<file path="src/rtl/dmux_stream_router.sv">
// Registered 1-to-NUM_CH word demux, one cycle in-to-out; a full, stalled lane only holds off words for itself.
// Define DMUX_STREAM_CNT_EN to add per-lane output transfer counters (cnt, cnt_clr).
module dmux_stream_router #(
  parameter int N      = 84,
  parameter int NUM_CH = 4,
  parameter int SEL_W  = $clog2(NUM_CH)
`ifdef DMUX_STREAM_CNT_EN
  ,
  parameter int CNT_W  = 16
`endif
) (
  input  logic                     clk,
  input  logic                     rst_n,
  input  logic                     in_valid,
  output logic                     in_ready,
  input  logic [N-1:0]             in_data,
  input  logic [SEL_W-1:0]         in_sel,
  output logic [NUM_CH-1:0]        out_valid,
  input  logic [NUM_CH-1:0]        out_ready,
  output logic [NUM_CH*N-1:0]      out_data,
`ifdef DMUX_STREAM_CNT_EN
  output logic [NUM_CH*CNT_W-1:0]  cnt,
  input  logic                     cnt_clr,
`endif
  output logic                     sel_err,
  input  logic                     clr_err
);

  localparam logic [SEL_W:0] NUM_CH_X = (SEL_W+1)'(NUM_CH);

  logic [NUM_CH-1:0]        vld;
  logic [NUM_CH-1:0]        acc;
  logic [NUM_CH-1:0]        drain;
  logic [NUM_CH-1:0]        load;
  logic [NUM_CH-1:0][N-1:0] dat;
  logic                     legal;

  assign legal = {1'b0, in_sel} < NUM_CH_X;
  assign acc   = ~vld | out_ready;
  assign drain = vld & out_ready;

  // Out-of-range selects are always accepted so a bad word can never wedge the input.
  always_comb begin
    in_ready = 1'b1;
    load     = '0;
    for (int c = 0; c < NUM_CH; c++) begin
      if (in_sel == SEL_W'(c)) begin
        in_ready = acc[c];
        load[c]  = in_valid && acc[c];
      end
    end
  end

  always_ff @(posedge clk or negedge rst_n) begin
    if (!rst_n) begin
      vld <= '0;
      dat <= '0;
    end else begin
      for (int c = 0; c < NUM_CH; c++) begin
        if (load[c]) begin
          vld[c] <= 1'b1;
          dat[c] <= in_data;
        end else if (drain[c]) begin
          vld[c] <= 1'b0;
          dat[c] <= '0;
        end
      end
    end
  end

  always_ff @(posedge clk or negedge rst_n) begin
    if (!rst_n) begin
      sel_err <= 1'b0;
    end else if (in_valid && !legal) begin
      sel_err <= 1'b1;
    end else if (clr_err) begin
      sel_err <= 1'b0;
    end
  end

  assign out_valid = vld;
  assign out_data  = dat;

`ifdef DMUX_STREAM_CNT_EN
  logic [NUM_CH-1:0][CNT_W-1:0] cnt_q;

  // Clear dominates a coincident transfer.
  always_ff @(posedge clk or negedge rst_n) begin
    if (!rst_n) begin
      cnt_q <= '0;
    end else if (cnt_clr) begin
      cnt_q <= '0;
    end else begin
      for (int c = 0; c < NUM_CH; c++) begin
        if (drain[c]) cnt_q[c] <= cnt_q[c] + CNT_W'(1);
      end
    end
  end

  assign cnt = cnt_q;
`endif

endmodule

</file>
<file path="config.mk">
export PLATFORM = asap7
export DESIGN_NAME = dmux_stream_router
export DESIGN_NICKNAME = d
export VERILOG_FILES = /design/src/rtl/dmux_stream_router.sv
export SDC_FILE = /design/constraint.sdc
export NUM_CORES = 1
export LEC_CHECK = 0
export BUFFER_PORTS_ARGS = -buffer_cell BUFx2_ASAP7_75t_R
export CAP_MARGIN = 20
export CORE_MARGIN = 1
export CORE_UTILIZATION = 57
export CORNER = TC
export CTS_CLUSTER_DIAMETER = 8
export DETAILED_ROUTE_END_ITERATION = 6
export PLACE_DENSITY = 0.86
export SYNTH_ARGS = -nofsm -noshare
export SYNTH_HDL_FRONTEND = slang
export SYNTH_SLANG_ARGS = --single-unit
</file>
<file path="constraint.sdc">
# times in ps, capacitances in fF
create_clock -name clk -period 660 [get_ports clk]
set_input_delay 66 -clock clk [delete_from_list [all_inputs] [get_ports clk]]
set_output_delay 66 -clock clk [all_outputs]
set_load 5 [all_outputs]
</file>
Yosys cells after proc, flatten, opt, wreduce, memory -nomap -nowiden
Index checks and enable logic that the tools add are counted.

cells by class
  equality and inequality tests = 3
  mux-type cells = 24
  bitwise gates (word level) = 3
  reductions and logical operators = 9

operators with widths
  operator                                              number
  two-way mux 84 bit                                    8
  two-way mux 1 bit                                     16
  nonzero test 2 bit                                    4
  bitwise AND 4 bit                                     1
  equality test 2 bit (second input constant)           2
  logical AND 1 bit                                     4
  inverter 4 bit                                        1
  bitwise OR 4 bit                                      1
  equality test 2 x 1 -> 1 bit (second input constant)  1
  zero test 2 bit                                       1

word-level totals
  register bits = 340
  input port bits = 94
  output and inout port bits = 342
  logic and storage cells = 47

Depth between registers and ports, before layout
Gate-level depths: netlist of run 1.

  depth in word-level cells = 6
  gate-level depth with buffers = 6
  gate-level depth less buffers = 3

Worst setup path after synthesis of run 1
OpenSTA, ideal clock, no wires.

  path type = input to output
  start point = input in_sel[1]
  end point = output in_ready
  data arrival time = 184.2 ps
  setup slack = 409.8 ps
  cell stages on the path = 4
  buffers on the path = 1
  cell sequence = BUFx6f -> OR3x1 -> OA211x2 -> AO21x1

between the ends
  cells in the longest elaborated chain, start to end = 5

ends and longest elaborated chain
  element                         RTL line  source
  from (decl)                     17        input logic [SEL_W-1:0] in_sel,
  zero test 2 bit                 47        if (in_sel == SEL_W'(c)) begin
  two-way mux 1 bit (3 in a row)  47
  two-way mux 1 bit (*)           47
  to (decl)                       15        output logic in_ready,

Mark *: on every way between the ends. The rest lies on a longest branch, timed or not.

Worst setup path in the final report of run 1
  start point = register vld[2], in the netlist out_valid[2]
  end point = register dat (netlist bit out_data[172])

between the ends
  cells in the longest elaborated chain, start to end = 5

ends and longest elaborated chain
  element                                                          RTL line  source
  from (decl)                                                      31        logic [NUM_CH-1:0] vld;
  from (signal assigned)                                           56        vld <= '0;
  from (signal, indexed assignment)                                61        vld[c] <= 1'b1;
  from (signal, indexed assignment)                                64        vld[c] <= 1'b0;
  inverter 4 bit                                                   39        assign acc = ~vld | out_ready;
  bitwise OR 4 bit                                                 39
  logical AND 1 bit                                                49        load[c] = in_valid && acc[c];
  two-way mux 1 bit                                                47
  two-way mux 84 bit / nonzero test 2 bit (equally long branches)  --
  to (signal, indexed assignment)                                  62        dat[c] <= in_data;
  to (decl)                                                        35        logic [NUM_CH-1:0][N-1:0] dat;

Parallel ways exist; a longest one is shown, timed or not.
A chain may end at the register's enable or synchronous reset.

==> results of run 1 <==
-- per-layer routing --
metal  routed length [um]  up-vias  share of wire [%]
M3                   2727     2405                 48
M5                    277        6                4.9
M4                   1309      361                 23
M6                      4        0              0.070
M2                   1359     8629                 24
M7                      0        -                  0
M1                      -     5359                  -
-- where the power goes --
part	switching, mW	total, mW	internal, mW
logic	0.350	0.519	0.169
clock network	0.207	0.481	0.274
registers	0.0280	0.604	0.575
total	0.585	1.60	1.02
-- worst max path at each step --
stage / to / slack (ps)
6_report: out_data[172] / 286
3_3_place_gp: out_data[241] / 280
2_1_floorplan: in_ready / 410
4_1_cts: out_data[243] / 308
5_1_grt: out_data[176] / 280
3_5_place_dp: out_data[243] / 273
-- cells by family (layout without fill, tap and decap cells) --
family          Yosys count  count (layout)  synth area share [%]
buf+inv                 456             952                 13.50
compound gates          343             343                 20.22
flops                   340             340                 65.22
simple gates             21              21                 1.018
other cells               2             341               0.04426
-- Yosys cell counts (all sizes together) --
cell type  count
OR2            4
OA211          1
TIEHI          1
BUF          112
AND4           3
TIELO          1
DFFASRHQN    340
OR4            1
AO21           1
AND3           1
INV          344
AND2           1
AO32         337
NAND2          7
OR3            4
OAI21          3
OA21           1
-- critical path, stage by stage (launching register included) --
cell         delay [ps]
DFFASRHQNx1          60
INVx1                21
OR3x1                96
BUFx3                78
AO32x1               45
-- state kept, by name, indices dropped and copies added (netlist names) --
signal / cells
out_valid: 4
out_data: 336
-- area by class of cell --
type | count | area [sq um] | area share [%]
sequential | 340 | 128.9 | 50.56
multi-input combinational | 364 | 41.98 | 16.47
timing repair buffer | 540 | 40.21 | 15.77
inverter | 344 | 15.09 | 5.920
tie | 341 | 14.92 | 5.851
clock buffer | 67 | 9.783 | 3.838
tap | 136 | 3.966 | 1.556
clock inverter | 1 | 0.08748 | 0.03432
-- timing repair --
item / in CTS / in global routing
hold buffers: 90 / 2
endpoints found under the hold margin: 436 / 3
endpoints found under the setup margin: 0 / 0
==> results.sh, run 1 <==
export IMPL_nets=2064
export IMPL_holdPathStages=3
export IMPL_layout_setup_ws_ps=285.6
export IMPL_yosys_area_top_type="DFFASRHQNx1"
export IMPL_clk_latency_ps=96
export IMPL_grt_busiest_layer="M2"
export IMPL_rsz0062_at_grt="false"
export IMPL_relSlewSlack_pct=10.32
export IMPL_layout_common_cells="BUFx2, INVx1, DFFASRHQNx1, TIEHIx1, AO32x1"
export IMPL_area_delta_synth_final_pct=28.99
export IMPL_overflow=0
export IMPL_initial_utilization_pct=57.95
export IMPL_h_tree_depth=2
export IMPL_fin_area_sq_um=254.9
export IMPL_final_cells=2133
export IMPL_power_mw=1.604
export IMPL_yosys_warnings=1
export IMPL_pre_cts_slack_ps=273.1
export IMPL_globalRoutem3Util_pct=31.33
export IMPL_die_h_um=20.62
export IMPL_drt_wl_total_mm=5.679
export IMPL_criticalPathCategory="flop to flop"
export IMPL_worst_endpoint_required_ps=733
export IMPL_drt_iter0_drc=569
export IMPL_rr_endpoint="out_data[172]"
export IMPL_dieArea_sq_um=425.2
export IMPL_grt_max_degree=123
export IMPL_gp_congestion=0.6227
export IMPL_final_hold_violation_count=0
export IMPL_timing_fmax_mhz=2671
export IMPL_setup_viol=0
export IMPL_drt_first_pass_iters=6
export IMPL_grt_pass1_vias=14610
export IMPL_grtUsagem4_pct=7.842
export IMPL_drcViolationCount=0
export IMPL_holdWs_ps=9.368
export IMPL_ys_seq_area_share_pct=65.22
export IMPL_hp_start="in_data[54]"
export IMPL_cts_buffers_inserted=39
export IMPL_io_buffers=433
export IMPL_synth_top_area_share_pct=65.22
export IMPL_status="complete, no violations"
export IMPL_synth_area_leaders="DFFASRHQNx1, AO32x1, INVx1"
export IMPL_dp_cells=1973
export IMPL_end_kind="flop"
export IMPL_synth_cells=1162
export IMPL_finalClockSkew_ps=7.610
export IMPL_startpoint="out_valid[2]"
export IMPL_ir_worst_vdd_mv=1.919
export IMPL_hp_class="input pin to flop"
export IMPL_yosys_register_bits=340
export IMPL_gr_usage_all_layers_pct=15.61
export IMPL_cts_resized=0
export IMPL_timing_rr_start="out_valid[2]"
export IMPL_insertedDiodeCount=0
export IMPL_layout_commonest_cell="BUFx2"
export IMPL_viasPerCell=7.857
export IMPL_drtAntennaViolNets=0
export IMPL_maxSlewViolCount=0
export IMPL_cts_buffer_depth=3
export IMPL_arrival_ps=447
export IMPL_period_minus_slack_ps=374.4
export IMPL_cts_tree="built"
export IMPL_netlist_area_sq_um=197.6
export IMPL_post_cts_setup_buffers=0
export IMPL_grt_pass1_wl_mm=8.518
export IMPL_min_delay_worst_endpoint="out_data[54]"
export IMPL_clock_sinks=340
export IMPL_final_layout_size_suffix_gt1_share_pct=31.00
export IMPL_dpl_hpwl_mm=3.679
export IMPL_wire_per_inst_um=2.662
export IMPL_ys_types=21
export IMPL_crit_fanout=53
export IMPL_ff2ff_path_depth=4
export IMPL_fin_crit_sh_pct=56.73
export IMPL_dpl_cell_area_sq_um=238.3
export IMPL_rows=68
export IMPL_cts_root_buf="BUFx4"
export IMPL_vias=16760
export IMPL_final_core_util_pct=74.74
export IMPL_fin_tns_setup_ps=0
export IMPL_rrSetupSlack_ps=286
export IMPL_die_x_um=20.62
export IMPL_syn_area_per_cell_sq_um=0.1701
export IMPL_leakage_nw=155.6
export IMPL_tightest_slew_ps=287.0
export IMPL_io_pins=436
export IMPL_start_kind="flop"
export IMPL_clkTransAtPathRegs_ps=16
export IMPL_cap_violations=0
export IMPL_n_fill_cell=1398
export IMPL_power_density_nw_per_um2=6291
export IMPL_m2_usage_pct=33.85
export IMPL_coreArea_sq_um=341.1
No activity file was read; power rests on OpenSTA's default activity.
==> run 2: changes to the inputs <==
- CORE_UTILIZATION: 57 -> 48
- PLACE_DENSITY: 0.86 -> 0.78
- clock period: 660 -> 310 ps (I/O delays scaled with it)
==> run 2 against run 1 <==
Net effect: non-clock buffer count up 321; sequential cell count is the same; routed wire length is 18% higher; worst setup slack got worse by 280 ps; sequential power up 110%; largest power group unchanged; clock skew increased by 1.3 ps; worst hold slack got worse by 2.5 ps; total power grew 120%.
==> results.sh, run 2 (synthesized netlist as in run 1, its figures left out) <==
export IMPL_dieArea_sq_um=496.9
export IMPL_die_x_um=22.29
export IMPL_area_delta_synth_final_pct=41.70
export IMPL_final_layout_size_suffix_gt1_share_pct=40.60
export IMPL_nets=2386
export IMPL_crit_chain="OR3x1, OA211x2, AO21x1, BUFx3"
export IMPL_layout_commonest_cell="BUFx2"
export IMPL_maxSlewViolCount=0
export IMPL_status="complete, no violations"
export IMPL_grt_pass1_wl_mm=9.633
export IMPL_pre_cts_slack_ps=55.85
export IMPL_p_comb_share_pct=34.2
export IMPL_rows=74
export IMPL_cts_buffer_depth=3
export IMPL_clkPwrFrac_pct=29.8
export IMPL_cpPeakStageDelay_ps=62
export IMPL_drt_iter0_drc=830
export IMPL_timing_rr_start="out_valid[1]"
export IMPL_cts_root_buf="BUFx4"
export IMPL_start_kind="flop"
export IMPL_io_buffers=433
export IMPL_relSlewSlack_pct=46.84
export IMPL_dpl_cell_area_sq_um=240.8
export IMPL_drtAntennaViolNets=0
export IMPL_layout_setup_ws_ps=0.9314
export IMPL_clk_latency_ps=102
export IMPL_largest_register_ffs=336
export IMPL_layout_common_cells="BUFx2, INVx1, DFFASRHQNx1, TIEHIx1, AO32x1"
export IMPL_setup_viol=0
export IMPL_final_core_util_pct=69.22
export IMPL_insertedDiodeCount=0
export IMPL_rsz0062_at_grt="true"
export IMPL_m3_length_mm=3.385
export IMPL_cpMaxStageDelayCell="DFFASRHQNx1"
export IMPL_wire_per_inst_um=2.712
export IMPL_p_int_mw=2.273
export IMPL_cts_buffers_inserted=40
export IMPL_rrSetupSlack_ps=14
export IMPL_drt_first_pass_iters=4
export IMPL_clock_sinks=340
export IMPL_power_density_nw_per_um2=12790
export IMPL_drt_m2_wl_mm=1.624
export IMPL_drcViolationCount=0
export IMPL_final_hold_violation_count=0
export IMPL_hp_class="input pin to flop"
export IMPL_startpoint="out_valid[1]"
export IMPL_grt_max_degree=85
export IMPL_min_delay_worst_endpoint="out_data[48]"
export IMPL_power_mw=3.582
export IMPL_io_pins=436
export IMPL_p_sw_share_pct=36.55
export IMPL_worst_endpoint_required_ps=279
export IMPL_arrival_ps=278
export IMPL_multi_input_area_sq_um=41.98
export IMPL_gp_congestion=0.5795
export IMPL_die_h_um=22.29
export IMPL_crit_fanout=2
export IMPL_tightest_slew_ps=170.1
export IMPL_fin_tns_setup_ps=0
export IMPL_gr_usage_all_layers_pct=15.23
export IMPL_viasPerCell=7.538
export IMPL_period_minus_slack_ps=309.1
export IMPL_grt_pass1_vias=16990
export IMPL_initial_utilization_pct=48.85
export IMPL_cts_tree="built"
export IMPL_dpl_hpwl_mm=3.801
export IMPL_finalClockSkew_ps=8.924
export IMPL_ir_worst_vdd_mv=4.599
export IMPL_timing_fmax_mhz=3236
export IMPL_switching_power_mw=1.309
export IMPL_hp_start="in_data[48]"
export IMPL_ff_latch_area_sq_um=128.9
export IMPL_n_fill_cell=1568
export IMPL_rr_endpoint="out_data[120]"
export IMPL_drt_wl_total_mm=6.694
export IMPL_end_kind="output port"
export IMPL_cap_violations=0
export IMPL_h_tree_depth=2
export IMPL_leakage_nw=182.8
export IMPL_vias=18610
export IMPL_holdPathStages=5
export IMPL_ff2ff_path_depth=6
export IMPL_route_m4_wl_mm=1.406
export IMPL_clkTransAtPathRegs_ps=17
export IMPL_fin_crit_sh_pct=99.70
export IMPL_power_frac_seq_pct=36.0
export IMPL_criticalPathCategory="flop to output port"
export IMPL_overflow=0
export IMPL_coreArea_sq_um=404.6
export IMPL_fin_area_sq_um=280.1
-- run 2: changes by cell type in the layout (fill, tap and decap cells not counted) --
cell / before / now
INVx3: 0 / 3
BUFx6f: 7 / 14
BUFx2: 540 / 835
INVx4: 1 / 0
BUFx8: 45 / 49
BUFx3: 7 / 21
BUFx10: 3 / 4
-- run 2: area by class of cell --
type	instances	share of cell area [%]
flip-flops and latches	340	46.02
clock buffers	67	3.603
inverters	344	5.388
tie cells	341	5.326
clock inverters	3	0.07809
multi-input cells	364	14.99
repair buffers	861	23.05
well taps	148	1.541
-- run 2: stage by stage --
stage	instances	hold slack, ps
finish	2468	6.838
global route	2468	0.1704
CTS	2440	0.3048
detailed placement	2003	53.03
global placement	2003	52.48
floorplan	1501	9.837
-- run 2: critical path: cells and delay by family (launching register included) --
| kind | cells | cell delay, ps |
|---|---|---|
| AO/OA/AOI/OAI | 2 | 58 |
| buffers and inverters | 1 | 24 |
| flip-flops | 1 | 62 |
| AND/OR/NAND/NOR | 1 | 31 |
-- run 2: per-layer routing --
metal / vias up / track usage [%] / share of wire (%)
M7: - / 0 / 0
M6: 0 / 0 / 0.075
M5: 6 / 3.843 / 4.1
M4: 372 / 7.676 / 21
M3: 2587 / 31.97 / 51
M2: 9636 / 31.31 / 24
M1: 6004 / - / -
-- run 2: worst max-delay path by stage --
stage | slack, ps | cells past startpoint | to
finish | 0.9 | 4 | in_ready
global route | -11 | 4 | in_ready
CTS | -0.9 | 4 | in_ready
detailed placement | 56 | 4 | out_data[123]
global placement | 61 | 4 | out_data[119]
floorplan | 81 | 5 | out_data[275]
-- run 2: what timing repair did --
action                                  CTS  global route
hold endpoints to repair                422            66
endpoints found under the setup margin    1             1
setup buffers                             3             0
hold buffers                            364            28
pin swaps                                 1             0
-- run 2: power by group through the flow --
stage,sequential (mW),clock (mW),combinational (mW)
after floorplan,1.30,0,0.732
after global routing,1.29,1.10,1.26
final,1.29,1.07,1.23
after detailed placement,1.31,0,1.08
after CTS,1.28,1.06,1.19
after global placement,1.30,0,1.07
==> run 3: changes to the inputs <==
- PLACE_DENSITY: 0.78 -> unset
- PLACE_DENSITY_LB_ADDON: unset -> 0.05
==> run 3 against run 2 <==
Net effect: first-iteration DRC count decreased by 12%; total power fell by 2.0%; cell area down 0.49%; sequential share of layout area grew 0.23 points; cell count fell by 0.57%; critical path type unchanged.
==> results.sh, run 3 (synthesized netlist as in run 1, its figures left out) <==
export IMPL_status="complete, no violations"
export IMPL_final_hold_violation_count=0
export IMPL_timing_fmax_mhz=3285
export IMPL_cts_root_buf="BUFx4"
export IMPL_gr_usage_all_layers_pct=14.58
export IMPL_clkTransAtPathRegs_ps=16
export IMPL_ff2ff_path_depth=7
export IMPL_n_fill_cell=2103
export IMPL_die_h_um=22.29
export IMPL_rows=74
export IMPL_m2_usage_pct=30.79
export IMPL_grt_pass1_wl_mm=9.199
export IMPL_drt_iter0_drc=727
export IMPL_area_delta_synth_final_pct=41.01
export IMPL_grt_busiest_layer="M2"
export IMPL_criticalPathCategory="flop to output port"
export IMPL_fin_area_sq_um=278.7
export IMPL_vias=17810
export IMPL_final_core_util_pct=68.88
export IMPL_rsz0062_at_grt="true"
export IMPL_cts_tree="built"
export IMPL_end_kind="output port"
export IMPL_startpoint="out_valid[1]"
export IMPL_start_kind="flop"
export IMPL_crit_end="in_ready"
export IMPL_worst_endpoint_required_ps=279
export IMPL_coreArea_sq_um=404.6
export IMPL_holdWs_ps=6.797
export IMPL_drt_first_pass_iters=4
export IMPL_rr_endpoint="out_data[162]"
export IMPL_hp_start="in_data[60]"
export IMPL_dpl_cell_area_sq_um=241.0
export IMPL_fin_tns_setup_ps=0
export IMPL_cts_buffers_inserted=40
export IMPL_gp_congestion=0.5744
export IMPL_layout_commonest_cell="BUFx2"
export IMPL_dpl_hpwl_mm=3.870
export IMPL_io_pins=436
export IMPL_leakage_nw=181.4
export IMPL_drtAntennaViolNets=0
export IMPL_crit_fanout=2
export IMPL_nets=2378
export IMPL_tightest_slew_ps=247.1
export IMPL_ir_worst_vdd_mv=4.428
export IMPL_drt_wl_total_mm=6.169
export IMPL_insertedDiodeCount=0
export IMPL_period_minus_slack_ps=304.4
export IMPL_clk_latency_ps=98
export IMPL_drcViolationCount=0
export IMPL_setup_viol=0
export IMPL_clock_sinks=340
export IMPL_viasPerCell=7.256
export IMPL_initial_utilization_pct=48.85
export IMPL_finalClockSkew_ps=5.802
export IMPL_overflow=0
export IMPL_globalRoutem3Util_pct=30.02
export IMPL_layout_common_cells="BUFx2, INVx1, DFFASRHQNx1, TIEHIx1, AO32x1"
export IMPL_rrSetupSlack_ps=10
export IMPL_final_layout_size_suffix_gt1_share_pct=40.24
export IMPL_hp_class="input pin to flop"
export IMPL_largest_register_ffs=336
export IMPL_power_density_nw_per_um2=12590
export IMPL_die_x_um=22.29
export IMPL_grt_pass1_vias=16100
export IMPL_wire_per_inst_um=2.514
export IMPL_arrival_ps=273
export IMPL_fin_crit_sh_pct=98.19
export IMPL_cap_violations=0
export IMPL_h_tree_depth=2
export IMPL_maxSlewViolCount=0
export IMPL_timing_rr_start="out_valid[1]"
export IMPL_power_mw=3.509
export IMPL_relSlewSlack_pct=22.79
export IMPL_cts_buffer_depth=3
export IMPL_grtUsagem4_pct=6.979
export IMPL_grt_max_degree=71
export IMPL_io_buffers=433
export IMPL_dieArea_sq_um=496.9
## run 3: cell types whose count changed in the layout (fill, tap and decap cells not counted), sizes merged
cell and change:
BUF -11, INV -3
## run 3: cell type report
type / instances / area (sq um) / share of cell area, %
Tap cell: 148 / 4.316 / 1.549
Timing Repair Buffer: 853 / 63.83 / 22.90
Tie cell: 341 / 14.92 / 5.352
Clock buffer: 64 / 9.667 / 3.469
Inverter: 344 / 15.09 / 5.415
Sequential cell: 340 / 128.9 / 46.25
Multi-Input combinational cell: 364 / 41.98 / 15.06
## run 3: timing repair
action                                 4_1_cts  5_1_grt
gates resized for setup                      1        0
hold buffers                               357       22
setup buffers                                3        1
pin swaps                                    1        0
setup endpoints to repair                    1        1
endpoints found under the hold margin      432       39
## run 3: worst min path at each step
stage	end	slack (ps)	cells after the start
after floorplan	out_data[0]	10	0
after global placement	out_data[156]	45	1
after detailed placement	out_data[156]	43	1
after CTS	out_data[317]	0.04	5
after global routing	out_data[227]	0.02	5
final	out_data[312]	7	5
## run 3: through the flow
step           cells  worst slack, ps
5_1_grt         2454           -7.325
3_3_place_gp    2007            62.75
2_1_floorplan   1501            80.64
3_5_place_dp    2007            58.20
6_report        2454            5.614
4_1_cts         2431           0.7271
## run 3: critical path, stage by stage (launching register included)
cell and delay [ps]:
DFFASRHQNx1 61, OR3x1 31, OA211x2 35, AO21x1 23
BUFx3 24
## run 3: per-layer routing
layer | wire length [um] | share of wire (%)
M7 | 0 | 0
M6 | 0 | 0
M5 | 284 | 4.6
M4 | 1019 | 17
M3 | 3054 | 50
M2 | 1810 | 29
## run 3: power by group
group | internal [mW] | switching (mW)
registers | 1.23 | 0.0568
clock network | 0.580 | 0.442
logic | 0.437 | 0.767
total | 2.24 | 1.27
